`src/rtl/mux_seq_pkg.sv`:
```
`default_nettype none
// ============================================================================
// Module  : mux_seq_pkg
// Brief   : Shared constants, state type and helpers for mux_rr_sequencer.
// Revision: 1.0 - initial release
// ============================================================================
package mux_seq_pkg;

    localparam int NCH   = 4;
    localparam int SEL_W = $clog2(NCH);

    typedef enum logic [0:0] {
        IDLE  = 1'b0,
        GRANT = 1'b1
    } seq_state_t;

    function automatic logic [NCH-1:0] sel_onehot(input logic [SEL_W-1:0] s);
        return NCH'(1) << s;
    endfunction

endpackage
`default_nettype wire

```
`src/rtl/mux_rr_sequencer_rr_pick.sv`:
```
`default_nettype none
// ============================================================================
// Module  : rr_pick
// Brief   : Combinational next-channel picker. Round-robin from last+1 by
//           default; lowest index wins when MUX_SEQ_FIXED_PRIO_EN is defined.
// Revision: 1.0 - initial release
// ============================================================================
module rr_pick
    import mux_seq_pkg::*;
(
    input  logic [NCH-1:0]   req,
    input  logic [SEL_W-1:0] last,
    output logic [SEL_W-1:0] idx,
    output logic             any
);

    logic [SEL_W-1:0] w_idx;

`ifdef MUX_SEQ_FIXED_PRIO_EN
    logic w_unused_last;
    assign w_unused_last = ^last;

    always_comb begin
        w_idx = '0;
        for (int i = NCH - 1; i >= 0; i--) begin
            if (req[i]) w_idx = SEL_W'(i);
        end
    end
`else
    logic [SEL_W-1:0] w_ch;

    // Scan farthest-first so the nearest channel after last wins.
    always_comb begin
        w_idx = '0;
        w_ch  = '0;
        for (int i = NCH; i >= 1; i--) begin
            w_ch = SEL_W'(int'(last) + i);
            if (req[w_ch]) w_idx = w_ch;
        end
    end
`endif

    assign idx = w_idx;
    assign any = |req;

endmodule
`default_nettype wire

```
`src/rtl/mux_rr_sequencer.sv`:
```
`default_nettype none
// ============================================================================
// Module  : mux_rr_sequencer
// Brief   : Round-robin request sequencer driving sel/en of a 4:1 mux; each
//           grant dwells DWELL cycles and ends with a one-cycle ack pulse.
//           Option macro: MUX_SEQ_FIXED_PRIO_EN (fixed priority, ch0 highest).
// Revision: 1.0 - initial release
// ============================================================================
module mux_rr_sequencer
    import mux_seq_pkg::*;
#(
    parameter int DWELL = 4
) (
    input  logic             clk,
    input  logic             rst,
    input  logic [NCH-1:0]   req,
    output logic [SEL_W-1:0] sel,
    output logic             en,
    output logic [NCH-1:0]   ack,
    output logic             busy
);

    localparam logic [7:0] c_last_cnt  = 8'(DWELL - 1);
    localparam bit         c_dwell_one = (DWELL == 1);

    seq_state_t       r_state;
    logic [7:0]       r_cnt;
    logic [SEL_W-1:0] r_last;
    logic [SEL_W-1:0] r_sel;
    logic             r_en;
    logic [NCH-1:0]   r_ack;
    logic             r_busy;

    logic [SEL_W-1:0] w_pick_last;
    logic [SEL_W-1:0] w_idx;
    logic             w_any;
    logic             w_done;
    logic             w_abort;
    logic [7:0]       w_cnt_nxt;

    // While granting, the pointer is about to become the current channel.
    assign w_pick_last = (r_state == GRANT) ? r_sel : r_last;
    assign w_done      = (r_cnt == c_last_cnt);
    assign w_abort     = !req[r_sel] && !w_done;
    assign w_cnt_nxt   = r_cnt + 8'd1;

    rr_pick u_rr_pick (
        .req  (req),
        .last (w_pick_last),
        .idx  (w_idx),
        .any  (w_any)
    );

    always_ff @(posedge clk) begin
        if (rst) begin
            r_state <= IDLE;
            r_cnt   <= '0;
            r_last  <= SEL_W'(NCH - 1);
            r_sel   <= '0;
            r_en    <= 1'b0;
            r_ack   <= '0;
            r_busy  <= 1'b0;
        end else begin
            r_ack <= '0;
            case (r_state)
                IDLE: begin
                    if (w_any) begin
                        r_state <= GRANT;
                        r_sel   <= w_idx;
                        r_en    <= 1'b1;
                        r_busy  <= 1'b1;
                        r_cnt   <= '0;
                        if (c_dwell_one) r_ack <= sel_onehot(w_idx);
                    end
                end
                GRANT: begin
                    if (w_done || w_abort) begin
                        r_last <= r_sel;
                        if (w_any) begin
                            r_sel <= w_idx;
                            r_cnt <= '0;
                            if (c_dwell_one) r_ack <= sel_onehot(w_idx);
                        end else begin
                            r_state <= IDLE;
                            r_en    <= 1'b0;
                            r_busy  <= 1'b0;
                        end
                    end else begin
                        // ack is registered, so raise it entering the final cycle.
                        r_cnt <= w_cnt_nxt;
                        if (w_cnt_nxt == c_last_cnt) r_ack <= sel_onehot(r_sel);
                    end
                end
                default: begin
                    r_state <= IDLE;
                    r_en    <= 1'b0;
                    r_busy  <= 1'b0;
                end
            endcase
        end
    end

    assign sel  = r_sel;
    assign en   = r_en;
    assign ack  = r_ack;
    assign busy = r_busy;

endmodule
`default_nettype wire

```
`config.mk`:
```
export PLATFORM = ihp-sg13g2
export DESIGN_NAME = mux_rr_sequencer
export DESIGN_NICKNAME = d
export VERILOG_FILES = /design/src/rtl/mux_seq_pkg.sv /design/src/rtl/mux_rr_sequencer_rr_pick.sv /design/src/rtl/mux_rr_sequencer.sv
export SDC_FILE = /design/constraint.sdc
export NUM_CORES = 1
export LEC_CHECK = 0
export BUFFER_PORTS_ARGS = -buffer_cell sg13g2_buf_2
export CAP_MARGIN = 30
export CORE_MARGIN = 22
export CORE_UTILIZATION = 45
export CTS_CLUSTER_DIAMETER = 150
export DETAILED_ROUTE_END_ITERATION = 10
export PLACE_DENSITY = 0.72
export SLEW_MARGIN = 15
export SYNTH_ARGS = -nofsm -noshare
export SYNTH_HDL_FRONTEND = slang
export SYNTH_SLANG_ARGS = --single-unit
```
`constraint.sdc`:
```
create_clock -name clk -period 2.8 [get_ports clk]
set_clock_uncertainty 0.2 [all_clocks]
set_input_delay 0.28 -clock clk [delete_from_list [all_inputs] [get_ports clk]]
set_output_delay 0.28 -clock clk [all_outputs]
set_load 0.005 [all_outputs]
```
==> impl_metrics.xml, run 1 <==
<?xml version="1.0" encoding="UTF-8"?>
<metrics>
  <group name="sta">
    <metric name="tightest_slew" unit="ns">0.345</metric>
    <metric name="finalSetupViolations" unit="">0</metric>
    <metric name="hold_slack" unit="ns">0.0530</metric>
    <metric name="final_min_period_over_clock_period" unit="%">54.2</metric>
    <metric name="final-hold-violation-count" unit="">0</metric>
    <metric name="rsz0062_at_grt" unit="">no</metric>
    <metric name="worst_slew_margin_rel" unit="%">86.3</metric>
    <metric name="max_freq" unit="MHz">659</metric>
    <metric name="timing.setup.tns" unit="ns">0</metric>
    <metric name="final-max-slew-violation-count" unit="">0</metric>
    <metric name="post-route-min-period" unit="ns">1.52</metric>
    <metric name="max_fanout_violation_count" unit="">0</metric>
  </group>
  <group name="global_routing">
    <metric name="grt_overflow" unit="">0</metric>
    <metric name="grt_first_pass_wirelength" unit="um">5720</metric>
    <metric name="pin_count_of_the_biggest_net_entering_global_routing" unit="">9</metric>
    <metric name="first_global_vias" unit="">950</metric>
    <metric name="grt_antenna_before_repair" unit="">0</metric>
    <metric name="total_routing_resource_utilization_after_global_routing" unit="%">4.35</metric>
  </group>
  <group name="synthesis">
    <metric name="yosys.cell_types.count" unit="">30</metric>
    <metric name="ys_warn_count" unit="">1</metric>
    <metric name="synth.yosys.seq_area_share" unit="%">46.4</metric>
    <metric name="netlist_instances" unit="">120</metric>
    <metric name="syn-cell-area" unit="um^2">1900</metric>
    <metric name="syn-mean-instance-area" unit="um^2">15.8</metric>
    <metric name="synthDominantCellAreaShare" unit="%">46.4</metric>
    <metric name="synth_area_leaders" unit="">sg13g2_dfrbpq_1 (46%), sg13g2_a21oi_1 (5.7%), sg13g2_nor2b_1 (5.2%)</metric>
    <metric name="synth.largest_area_cell" unit="">sg13g2_dfrbpq_1</metric>
    <metric name="synth-seq-cells" unit="">18</metric>
  </group>
  <group name="detailed_routing">
    <metric name="wl_metal4" unit="um">166</metric>
    <metric name="wire_length_after_detailed_routing" unit="um">3350</metric>
    <metric name="top_layer" unit="">Metal4</metric>
    <metric name="wl_metal3" unit="um">1420</metric>
    <metric name="antenna_left" unit="">0</metric>
    <metric name="wl_metal2" unit="um">1760</metric>
    <metric name="drt_iter0_drc" unit="">86</metric>
    <metric name="route.detailed.drc" unit="">0</metric>
    <metric name="vias" unit="">935</metric>
    <metric name="drt-vias-per-instance" unit="">5.99</metric>
    <metric name="routed_wire_length_per_instance" unit="um">21.4</metric>
    <metric name="drtPass1Iterations" unit="">4</metric>
  </group>
  <group name="clocking">
    <metric name="cts.root.buffer_cell" unit="">sg13g2_buf_2</metric>
    <metric name="clkSinkCount" unit="">18</metric>
    <metric name="cts_tree" unit="">built</metric>
    <metric name="cts_buffers" unit="">5</metric>
    <metric name="ctsHtreeMaxLevel" unit="">2</metric>
    <metric name="cts_hold_buffers" unit="">0</metric>
    <metric name="insertion_delay" unit="ns">0.19</metric>
    <metric name="post_cts.repair.setup_buffers" unit="">0</metric>
    <metric name="ctsLongestPathBuffers" unit="">2</metric>
    <metric name="postCtsResizedCells" unit="">0</metric>
    <metric name="cts.clk_slew.worst_paths" unit="ns">0.06</metric>
  </group>
  <group name="power">
    <metric name="ir_drop" unit="uV">1870</metric>
    <metric name="p_int" unit="uW">428</metric>
    <metric name="power.density" unit="nW/um^2">245</metric>
    <metric name="p_switching" unit="uW">103</metric>
    <metric name="total_leakage_power" unit="nW">132</metric>
    <metric name="clock_power_share" unit="%">17.9</metric>
    <metric name="sequentialPowerShare" unit="%">68.9</metric>
    <metric name="switching_share" unit="%">19.4</metric>
    <metric name="combPwrFrac" unit="%">13.2</metric>
  </group>
  <group name="place">
    <metric name="place.gp.congestion" unit="">0.501</metric>
    <metric name="place.detailed.hpwl" unit="um">2650</metric>
    <metric name="portBuffers" unit="">13</metric>
  </group>
  <group name="run_status">
    <metric name="run_status" unit="">completed</metric>
  </group>
  <group name="flow_run">
    <metric name="maxCapViolCount" unit="">0</metric>
  </group>
  <group name="die">
    <metric name="start_util" unit="%">45.7</metric>
    <metric name="pin_count" unit="">14</metric>
    <metric name="floorplan.die.width" unit="um">109</metric>
    <metric name="num_tap_cells" unit="">0</metric>
    <metric name="std_cell_rows" unit="">17</metric>
    <metric name="vertical_extent_of_the_die" unit="um">109</metric>
    <metric name="die_area" unit="um^2">11900</metric>
    <metric name="core" unit="um^2">4160</metric>
  </group>
  <group name="worst_setup_path">
    <metric name="cp_top_family" unit="">compound AO/OA/AOI/OAI gates</metric>
    <metric name="r2r_start" unit="">sel[0]</metric>
    <metric name="cp_max_fo" unit="">8</metric>
    <metric name="crit_slowest_cell" unit="">sg13g2_dfrbpq_1</metric>
    <metric name="cp.arrival" unit="ns">1.39</metric>
    <metric name="setup.reg_to_reg.worst_slack" unit="ns">1.28</metric>
    <metric name="worst_setup_end_kind" unit="">flop</metric>
    <metric name="worst-r2r-cell-count" unit="">6</metric>
    <metric name="timing.rr.end" unit="">r_cnt[5]</metric>
    <metric name="crit_path_cell_trace" unit="">mux2_2 &gt; a22oi_1 &gt; nor3_2 &gt; buf_1 &gt; nand4_1 &gt; a22oi_1</metric>
    <metric name="critical_path.max_stage_delay" unit="ns">0.29</metric>
    <metric name="setup.worst_path.class" unit="">reg -&gt; reg</metric>
    <metric name="crit_required" unit="ns">2.67</metric>
    <metric name="worst_path_buf_inv" unit="">1</metric>
    <metric name="start_kind" unit="">flop</metric>
    <metric name="worst_path_most_repeated_cell" unit="">sg13g2_a22oi_1</metric>
  </group>
  <group name="final_layout">
    <metric name="share_of_cells_above_drive_strength_1" unit="%">14.7</metric>
    <metric name="fin_nets" unit="">162</metric>
    <metric name="multiInputGateArea" unit="um^2">909</metric>
    <metric name="sequential_cell_area" unit="um^2">882</metric>
    <metric name="final.fill_count" unit="">248</metric>
    <metric name="insertedDiodeCount" unit="">0</metric>
    <metric name="areaGrowthSynthToFinish" unit="%">13.9</metric>
  </group>
  <group name="hold_path">
    <metric name="endpoint_of_the_worst_hold_timing_path" unit="">busy</metric>
    <metric name="hold_path.startpoint" unit="">rst</metric>
    <metric name="worstHoldPathType" unit="">in -&gt; reg</metric>
    <metric name="holdPathStages" unit="">2</metric>
  </group>
</metrics>
## per-stage QoR
step | total power [mW] | setup WS, ns | cells | util (%) | cell area (um^2)
after floorplan | 0.425 | 1.51 | 137 | - | 2020
after global placement | 0.439 | 1.29 | 149 | 50.7 | 2110
after detailed placement | 0.442 | 1.25 | 149 | 50.7 | 2110
after CTS | 0.536 | 1.28 | 156 | 52.0 | 2170
after global routing | 0.557 | 1.16 | 156 | 52.0 | 2170
final | 0.531 | 1.28 | 156 | 52.0 | 2170
## sequential cells by signal, indices dropped and copies added (netlist names)
signal,count
r_state,1
r_last,2
sel,2
ack,4
r_cnt,8
busy,1
## cells in the mapped netlist
cell             instances
sg13g2_a21oi_1          12
sg13g2_a221oi_1          3
sg13g2_a22oi_1           5
sg13g2_and2_1            2
sg13g2_and3_1            1
sg13g2_and4_1            1
sg13g2_buf_1             1
sg13g2_buf_2             1
sg13g2_buf_4             1
sg13g2_buf_8             1
sg13g2_dfrbpq_1         18
sg13g2_inv_1             9
sg13g2_mux2_1            2
sg13g2_mux2_2            3
sg13g2_nand2_1           8
sg13g2_nand2b_1          7
sg13g2_nand3_1           2
sg13g2_nand3b_1          1
sg13g2_nand4_1           3
sg13g2_nor2_1            9
sg13g2_nor2b_1          11
sg13g2_nor3_1            4
sg13g2_nor3_2            1
sg13g2_nor4_1            1
sg13g2_nor4_2            1
sg13g2_o21ai_1           6
sg13g2_or3_1             1
sg13g2_or4_1             3
sg13g2_tiehi             1
sg13g2_xnor2_1           1
## power groups by stage
stage	logic [mW]	clock network, mW	registers (mW)
floorplan	0.0563	0	0.369
global placement	0.0672	0	0.372
detailed placement	0.0695	0	0.372
CTS	0.0698	0.100	0.366
global route	0.0788	0.112	0.367
finish	0.0702	0.0950	0.366
## worst max path at each step
| stage | start | end | slack (ns) | cells past startpoint |
|---|---|---|---|---|
| after floorplan | sel[0] | r_cnt[5] | 1.51 | 6 |
| after global placement | req[3] | r_cnt[5] | 1.29 | 7 |
| after detailed placement | req[3] | r_cnt[5] | 1.25 | 7 |
| after CTS | sel[0] | r_cnt[5] | 1.28 | 6 |
| after global routing | sel[0] | r_cnt[5] | 1.16 | 6 |
| final | sel[0] | r_cnt[5] | 1.28 | 6 |
## layout make-up
class,count,share of cell area (%)
clock inverter,2,0.503
tie,18,6.03
inverter,9,2.26
sequential,18,40.7
multi-input combinational,88,42.0
timing repair buffer,16,6.45
clock buffer,5,2.09
## kinds of logic after synthesis
logic type | count (synthesis) | share of synthesized area (%)
multiplexers | 5 | 5.06
other | 1 | 0.382
AO/OA/AOI/OAI | 26 | 13.7
flip-flops | 18 | 46.4
AND/OR/NAND/NOR | 56 | 28.2
XOR/XNOR | 1 | 0.763
buffers and inverters | 13 | 5.44
## layer usage
metal   GRT usage [%]  vias to the layer above
Metal1              -                      488
Metal4         0.0404                        0
Metal3           6.57                       32
Metal5              0                        -
Metal2           11.5                      415
## worst register-to-register path, stage delays in order (launching register included)
cell	delay, ns
sg13g2_dfrbpq_1	0.29
sg13g2_mux2_2	0.16
sg13g2_a22oi_1	0.19
sg13g2_nor3_2	0.13
sg13g2_buf_1	0.18
sg13g2_nand4_1	0.15
sg13g2_a22oi_1	0.10
## layout by cell type (no fill, tap or decap)
cell type and instances:
sg13g2_dfrbpq_1 18, sg13g2_buf_1 3, sg13g2_xnor2_1 1, sg13g2_nor2_1 9, sg13g2_and2_1 2, sg13g2_nand3b_1 1, sg13g2_nor2b_1 11, sg13g2_nand2_1 8
sg13g2_or4_1 3, sg13g2_nand3_1 2, sg13g2_nor4_1 1, sg13g2_nand4_1 3, sg13g2_and4_1 1, sg13g2_mux2_2 3, sg13g2_nor3_1 4, sg13g2_a21oi_1 12
sg13g2_o21ai_1 6, sg13g2_mux2_1 2, sg13g2_nand2b_1 7, sg13g2_a221oi_1 3, sg13g2_or3_1 1, sg13g2_nor3_2 1, sg13g2_and3_1 1, sg13g2_buf_2 18
sg13g2_inv_1 11, sg13g2_nor4_2 1, sg13g2_a22oi_1 5, sg13g2_tiehi 18
Note: power is estimated with default switching activity, not from simulation.
==> run 2, diff against run 1 <==
Settings changed: PLACE_DENSITY 0.72 to 0.75.
Clock period 2.8 ns to 1.32 ns, I/O delays scaled along.
==> impl_metrics.xml, run 2 (synthesis results as in run 1) <==
<?xml version="1.0" encoding="UTF-8"?>
<metrics>
  <group name="run_status">
    <metric name="run_status" unit="">completed</metric>
  </group>
  <group name="global_routing">
    <metric name="pin_count_of_the_biggest_net_entering_global_routing" unit="">9</metric>
    <metric name="first_global_vias" unit="">968</metric>
    <metric name="grt_first_pass_wirelength" unit="um">5710</metric>
    <metric name="total_routing_resource_utilization_after_global_routing" unit="%">4.36</metric>
    <metric name="grt_overflow" unit="">0</metric>
    <metric name="grt_util_metal3" unit="%">6.22</metric>
    <metric name="metal2_global_route_usage" unit="%">12.0</metric>
    <metric name="grt_metal4_use" unit="%">0</metric>
    <metric name="grt_antenna_before_repair" unit="">0</metric>
    <metric name="grt_most_used_layer" unit="">Metal2</metric>
  </group>
  <group name="die">
    <metric name="floorplan.die.width" unit="um">109</metric>
    <metric name="vertical_extent_of_the_die" unit="um">109</metric>
    <metric name="std_cell_rows" unit="">17</metric>
    <metric name="core" unit="um^2">4160</metric>
    <metric name="pin_count" unit="">14</metric>
    <metric name="num_tap_cells" unit="">0</metric>
    <metric name="die_area" unit="um^2">11900</metric>
    <metric name="start_util" unit="%">45.7</metric>
  </group>
  <group name="power">
    <metric name="p_int" unit="uW">924</metric>
    <metric name="combPwrFrac" unit="%">15.3</metric>
    <metric name="clock_power_share" unit="%">17.9</metric>
    <metric name="power.density" unit="nW/um^2">493</metric>
    <metric name="total_leakage_power" unit="nW">120</metric>
    <metric name="switching_share" unit="%">20.2</metric>
    <metric name="ir_drop" unit="uV">6020</metric>
    <metric name="p_switching" unit="uW">234</metric>
    <metric name="sequentialPowerShare" unit="%">66.8</metric>
  </group>
  <group name="final_layout">
    <metric name="fin_nets" unit="">180</metric>
    <metric name="final.fill_count" unit="">249</metric>
    <metric name="finish.cell_count_without_fillers" unit="">174</metric>
    <metric name="layout.cells.most_common_list" unit="">sg13g2_buf_2 (22), sg13g2_tiehi (18), sg13g2_dfrbpq_1 (17)</metric>
    <metric name="share_of_cells_above_drive_strength_1" unit="%">19.5</metric>
    <metric name="areaGrowthSynthToFinish" unit="%">23.5</metric>
    <metric name="final_common_cell" unit="">sg13g2_buf_2</metric>
    <metric name="insertedDiodeCount" unit="">0</metric>
    <metric name="largest_register_ffs" unit="">8</metric>
    <metric name="largest_register" unit="">r_cnt</metric>
  </group>
  <group name="worst_setup_path">
    <metric name="start_kind" unit="">flop</metric>
    <metric name="r2r_start" unit="">sel[0]</metric>
    <metric name="critical_path.max_stage_delay" unit="ns">0.21</metric>
    <metric name="worst_setup_end_kind" unit="">flop</metric>
    <metric name="cp.arrival" unit="ns">1.18</metric>
    <metric name="crit_path_cell_trace" unit="">mux2_2 &gt; a22oi_1 &gt; nor3_2 &gt; buf_1 &gt; nand4_1 &gt; o21ai_1</metric>
    <metric name="worst-r2r-cell-count" unit="">6</metric>
    <metric name="timing.rr.end" unit="">r_cnt[7]</metric>
    <metric name="setup.worst_path.class" unit="">reg -&gt; reg</metric>
    <metric name="cp_max_fo" unit="">4</metric>
    <metric name="setup.reg_to_reg.worst_slack" unit="ns">0.01</metric>
    <metric name="crit_slowest_cell" unit="">sg13g2_dfrbpq_2</metric>
    <metric name="crit_required" unit="ns">1.19</metric>
  </group>
  <group name="clocking">
    <metric name="cts.root.buffer_cell" unit="">sg13g2_buf_2</metric>
    <metric name="clkSinkCount" unit="">18</metric>
    <metric name="ctsHtreeMaxLevel" unit="">2</metric>
    <metric name="cts_tree" unit="">built</metric>
    <metric name="insertion_delay" unit="ns">0.20</metric>
    <metric name="cts.clk_slew.worst_paths" unit="ns">0.07</metric>
    <metric name="cts_buffers" unit="">5</metric>
    <metric name="ctsLongestPathBuffers" unit="">2</metric>
  </group>
  <group name="detailed_routing">
    <metric name="drt-vias-per-instance" unit="">5.68</metric>
    <metric name="vias" unit="">989</metric>
    <metric name="drtPass1Iterations" unit="">4</metric>
    <metric name="wire_length_after_detailed_routing" unit="um">3630</metric>
    <metric name="drt_iter0_drc" unit="">92</metric>
    <metric name="routed_wire_length_per_instance" unit="um">20.8</metric>
    <metric name="antenna_left" unit="">0</metric>
    <metric name="route.detailed.drc" unit="">0</metric>
  </group>
  <group name="sta">
    <metric name="timing.setup.tns" unit="ns">0</metric>
    <metric name="final-hold-violation-count" unit="">0</metric>
    <metric name="worst_slew_margin_rel" unit="%">91.8</metric>
    <metric name="tightest_slew" unit="ns">0.206</metric>
    <metric name="finalSetupViolations" unit="">0</metric>
    <metric name="rsz0062_at_grt" unit="">yes</metric>
    <metric name="post-route-min-period" unit="ns">1.31</metric>
    <metric name="max_freq" unit="MHz">763</metric>
    <metric name="final_min_period_over_clock_period" unit="%">99.2</metric>
    <metric name="max_fanout_violation_count" unit="">0</metric>
    <metric name="hold_slack" unit="ns">0.0540</metric>
    <metric name="final-max-slew-violation-count" unit="">0</metric>
  </group>
  <group name="hold_path">
    <metric name="hold_path.startpoint" unit="">req[2]</metric>
    <metric name="holdPathStages" unit="">4</metric>
    <metric name="endpoint_of_the_worst_hold_timing_path" unit="">sel[0]</metric>
    <metric name="worstHoldPathType" unit="">in -&gt; reg</metric>
  </group>
  <group name="flow_run">
    <metric name="maxCapViolCount" unit="">0</metric>
  </group>
  <group name="place">
    <metric name="place.gp.congestion" unit="">0.504</metric>
    <metric name="portBuffers" unit="">13</metric>
    <metric name="place.detailed.hpwl" unit="um">2750</metric>
    <metric name="dp_cells" unit="">163</metric>
  </group>
</metrics>
run 2: how the worst max path moves through the flow:
stage,startpoint,endpoint,slack (ns),cells after the start
2_1_floorplan,sel[0],r_cnt[5],0.03,6
3_5_place_dp,sel[0],sel[1],-0.02,6
4_1_cts,sel[0],sel[1],0.01,6
5_1_grt,r_cnt[3],sel[0],-0.04,5
3_3_place_gp,sel[0],sel[1],0.07,6
6_report,sel[0],r_cnt[7],0.01,6
run 2: area by class of cell:
type,instances,area [um^2],share of cell area (%)
multi-input combinational,88,942,40.1
sequential,18,884,37.6
timing repair buffer,34,287,12.2
tie,18,131,5.56
inverter,9,49.0,2.09
clock buffer,5,45.4,1.93
clock inverter,2,10.9,0.464
run 2: power groups by stage:
stage	Sequential (mW)	Clock, mW	Combinational (mW)
floorplan	0.783	0	0.119
global placement	0.782	0	0.158
detailed placement	0.784	0	0.163
CTS	0.772	0.213	0.171
global route	0.773	0.236	0.197
finish	0.773	0.207	0.177
run 2: worst max-delay path, delay by kind of cell, from the launching register on:
kind	cells	cell delay [ns]
simple gates	2	0.30
compound gates	2	0.21
flops	1	0.21
mux	1	0.15
buf+inv	1	0.11
run 2: per-layer routing:
layer   routed length [um]  part of all wire (%)  up-vias
Metal3                1410                    39       20
Metal1                   -                     -      523
Metal4                 120                   3.3        0
Metal2                2100                    58      446
Metal5                   0                     0        -
run 2: what timing repair did:
action                                  CTS  global route
endpoints found under the hold margin     3             0
hold buffers                              1             0
setup buffers                             2             2
gates resized for setup                   2             8
endpoints found under the setup margin    3            12
pin swaps                                 1            11
gates cloned                              0             0
run 2: metrics by stage:
step	instance area (um^2)	worst slack (ns)	power, mW	utilization, %
finish	2350	0.0102	1.16	56.4
global route	2350	-0.0377	1.21	56.4
CTS	2310	0.0105	1.16	55.4
detailed placement	2210	-0.0247	0.946	53.1
global placement	2210	0.0726	0.941	53.1
floorplan	2020	0.0286	0.902	-
==> run 3, diff against run 2 <==
Settings changed: CORE_AREA set to 22 22 85 88, CORE_MARGIN 22 to not set, CORE_UTILIZATION 45 to not set, DIE_AREA set to 0 0 107 110, PLACE_DENSITY 0.75 to 0.77, SETUP_SLACK_MARGIN set to 0.1.
Clock period 1.32 ns to 1.6 ns, I/O delays scaled along.
==> impl_metrics.xml, run 3 (synthesis results as in run 1) <==
<?xml version="1.0" encoding="UTF-8"?>
<metrics>
  <group name="run_status">
    <metric name="run_status" unit="">completed</metric>
  </group>
  <group name="global_routing">
    <metric name="grt_overflow" unit="">0</metric>
    <metric name="pin_count_of_the_biggest_net_entering_global_routing" unit="">9</metric>
    <metric name="total_routing_resource_utilization_after_global_routing" unit="%">4.47</metric>
    <metric name="grt_first_pass_wirelength" unit="um">5540</metric>
    <metric name="first_global_vias" unit="">873</metric>
    <metric name="grt_antenna_before_repair" unit="">0</metric>
  </group>
  <group name="worst_setup_path">
    <metric name="worst_setup_end_kind" unit="">flop</metric>
    <metric name="start_kind" unit="">flop</metric>
    <metric name="crit_required" unit="ns">1.46</metric>
    <metric name="cp_max_fo" unit="">8</metric>
    <metric name="setup_crit_start" unit="">sel[0]</metric>
    <metric name="setup.worst_path.class" unit="">reg -&gt; reg</metric>
    <metric name="cp.arrival" unit="ns">1.25</metric>
    <metric name="r2r_start" unit="">sel[0]</metric>
  </group>
  <group name="sta">
    <metric name="max_fanout_violation_count" unit="">0</metric>
    <metric name="finalSetupViolations" unit="">0</metric>
    <metric name="final_min_period_over_clock_period" unit="%">86.7</metric>
    <metric name="post-route-worst-setup-slack" unit="ns">0.214</metric>
    <metric name="final-max-slew-violation-count" unit="">0</metric>
    <metric name="max_freq" unit="MHz">721</metric>
    <metric name="final-hold-violation-count" unit="">0</metric>
    <metric name="post-route-min-period" unit="ns">1.39</metric>
    <metric name="timing.setup.tns" unit="ns">0</metric>
    <metric name="tightest_slew" unit="ns">0.369</metric>
    <metric name="worst_slew_margin_rel" unit="%">85.3</metric>
    <metric name="rsz0062_at_grt" unit="">no</metric>
  </group>
  <group name="detailed_routing">
    <metric name="routed_wire_length_per_instance" unit="um">21.6</metric>
    <metric name="wire_length_after_detailed_routing" unit="um">3550</metric>
    <metric name="drt-vias-per-instance" unit="">5.79</metric>
    <metric name="drtPass1Iterations" unit="">4</metric>
    <metric name="route.detailed.drc" unit="">0</metric>
    <metric name="vias" unit="">950</metric>
    <metric name="drt_iter0_drc" unit="">91</metric>
    <metric name="antenna_left" unit="">0</metric>
  </group>
  <group name="clocking">
    <metric name="clkSinkCount" unit="">18</metric>
    <metric name="insertion_delay" unit="ns">0.20</metric>
    <metric name="cts_tree" unit="">built</metric>
    <metric name="ctsLongestPathBuffers" unit="">2</metric>
    <metric name="cts_buffers" unit="">5</metric>
    <metric name="cts.clk_slew.worst_paths" unit="ns">0.06</metric>
    <metric name="cts.root.buffer_cell" unit="">sg13g2_buf_2</metric>
    <metric name="ctsHtreeMaxLevel" unit="">2</metric>
  </group>
  <group name="final_layout">
    <metric name="share_of_cells_above_drive_strength_1" unit="%">16.5</metric>
    <metric name="final_common_cell" unit="">sg13g2_buf_2</metric>
    <metric name="insertedDiodeCount" unit="">0</metric>
    <metric name="finalInstanceArea" unit="um^2">2240</metric>
    <metric name="largest_register_ffs" unit="">8</metric>
    <metric name="largest_register" unit="">r_cnt</metric>
    <metric name="fin_nets" unit="">170</metric>
    <metric name="layout.cells.most_common_list" unit="">sg13g2_buf_2 (20), sg13g2_tiehi (18), sg13g2_dfrbpq_1 (17)</metric>
    <metric name="sequential_cell_area" unit="um^2">884</metric>
    <metric name="multiInputGateArea" unit="um^2">913</metric>
    <metric name="final.fill_count" unit="">251</metric>
    <metric name="areaGrowthSynthToFinish" unit="%">17.9</metric>
  </group>
  <group name="die">
    <metric name="core" unit="um^2">4040</metric>
    <metric name="floorplan.die.width" unit="um">107</metric>
    <metric name="std_cell_rows" unit="">17</metric>
    <metric name="die_area" unit="um^2">11800</metric>
    <metric name="vertical_extent_of_the_die" unit="um">110</metric>
    <metric name="num_tap_cells" unit="">0</metric>
    <metric name="pin_count" unit="">14</metric>
    <metric name="start_util" unit="%">47.1</metric>
  </group>
  <group name="power">
    <metric name="power.density" unit="nW/um^2">419</metric>
    <metric name="p_switching" unit="uW">182</metric>
    <metric name="sequentialPowerShare" unit="%">68.6</metric>
    <metric name="combPwrFrac" unit="%">14.2</metric>
    <metric name="total_leakage_power" unit="nW">117</metric>
    <metric name="ir_drop" unit="uV">9460</metric>
    <metric name="p_int" unit="uW">758</metric>
    <metric name="report.power.total" unit="uW">939</metric>
    <metric name="clock_power_share" unit="%">17.3</metric>
    <metric name="switching_share" unit="%">19.3</metric>
  </group>
  <group name="place">
    <metric name="place.gp.congestion" unit="">0.453</metric>
    <metric name="place.detailed.hpwl" unit="um">2670</metric>
    <metric name="pre_cts_ws" unit="ns">0.0838</metric>
    <metric name="portBuffers" unit="">13</metric>
    <metric name="placement.cell_area" unit="um^2">2110</metric>
  </group>
  <group name="flow_run">
    <metric name="maxCapViolCount" unit="">0</metric>
  </group>
  <group name="hold_path">
    <metric name="hold_path.startpoint" unit="">req[2]</metric>
    <metric name="worstHoldPathType" unit="">in -&gt; reg</metric>
  </group>
</metrics>
## run 3: changes by cell type in the layout (fill, tap and decap cells not counted)
cell            before  now
sg13g2_buf_1        16    8
sg13g2_a21oi_1      10   12
sg13g2_a21oi_2       2    0
sg13g2_buf_2        22   20
sg13g2_nor3_1        2    4
sg13g2_nor3_2        3    1
sg13g2_nor2_1        7    8
sg13g2_nor2_2        2    1
## run 3: through the flow
step / instances / utilization, % / hold slack, ns
2_1_floorplan: 137 / - / 0.0877
3_3_place_gp: 149 / 52.2 / 0.108
3_5_place_dp: 149 / 52.2 / 0.112
4_1_cts: 158 / 54.2 / 0.0411
5_1_grt: 164 / 55.5 / 0.0456
6_report: 164 / 55.5 / 0.0523
## run 3: power groups by stage
stage / Sequential, mW / Combinational (mW) / Clock (mW)
finish: 0.644 / 0.133 / 0.162
global route: 0.645 / 0.146 / 0.185
CTS: 0.642 / 0.123 / 0.166
detailed placement: 0.651 / 0.121 / 0
global placement: 0.650 / 0.117 / 0
floorplan: 0.646 / 0.0985 / 0
## run 3: worst paths after layout
| path | slack (ns) | endpoint | cells after the start |
|---|---|---|---|
| setup reg to reg | 0.21 | ack[1] | 7 |
| setup / recovery | 0.21 | ack[1] | 7 |
| hold / removal | 0.05 | r_state | 3 |
| hold reg to reg | 0.12 | busy | 2 |
## run 3: area by class of cell
type,instances,share of cell area [%]
Clock buffer,5,2.02
Clock inverter,2,0.485
Inverter,9,2.18
Multi-Input combinational cell,88,40.7
Sequential cell,18,39.4
Tie cell,18,5.83
Timing Repair Buffer,24,9.39
## run 3: critical path, stage by stage (launching register included)
cell and delay [ns]:
sg13g2_dfrbpq_2 0.23, sg13g2_mux2_2 0.16, sg13g2_a22oi_1 0.12, sg13g2_buf_2 0.12, sg13g2_nor2_2 0.09, sg13g2_nand4_1 0.12, sg13g2_buf_2 0.12, sg13g2_nor3_1 0.09
## run 3: what timing repair did
| item | in CTS | in global routing |
|---|---|---|
| hold buffers | 1 | 0 |
| setup buffers | 1 | 6 |
| setup endpoints to repair | 2 | 11 |
| gates resized for setup | 0 | 2 |
| cloned | 0 | 0 |
| pin swaps | 1 | 2 |
| hold endpoints to repair | 2 | 0 |
## run 3: routing by layer
layer   global-route usage (%)  part of all wire, %  vias to the layer above  routed length, um
Metal5                       0                    0                        -                  0
Metal4                       0                  3.5                        0                123
Metal3                    5.76                   36                       27               1280
Metal2                    12.9                   60                      420               2140
Metal1                       -                    -                      503                  -
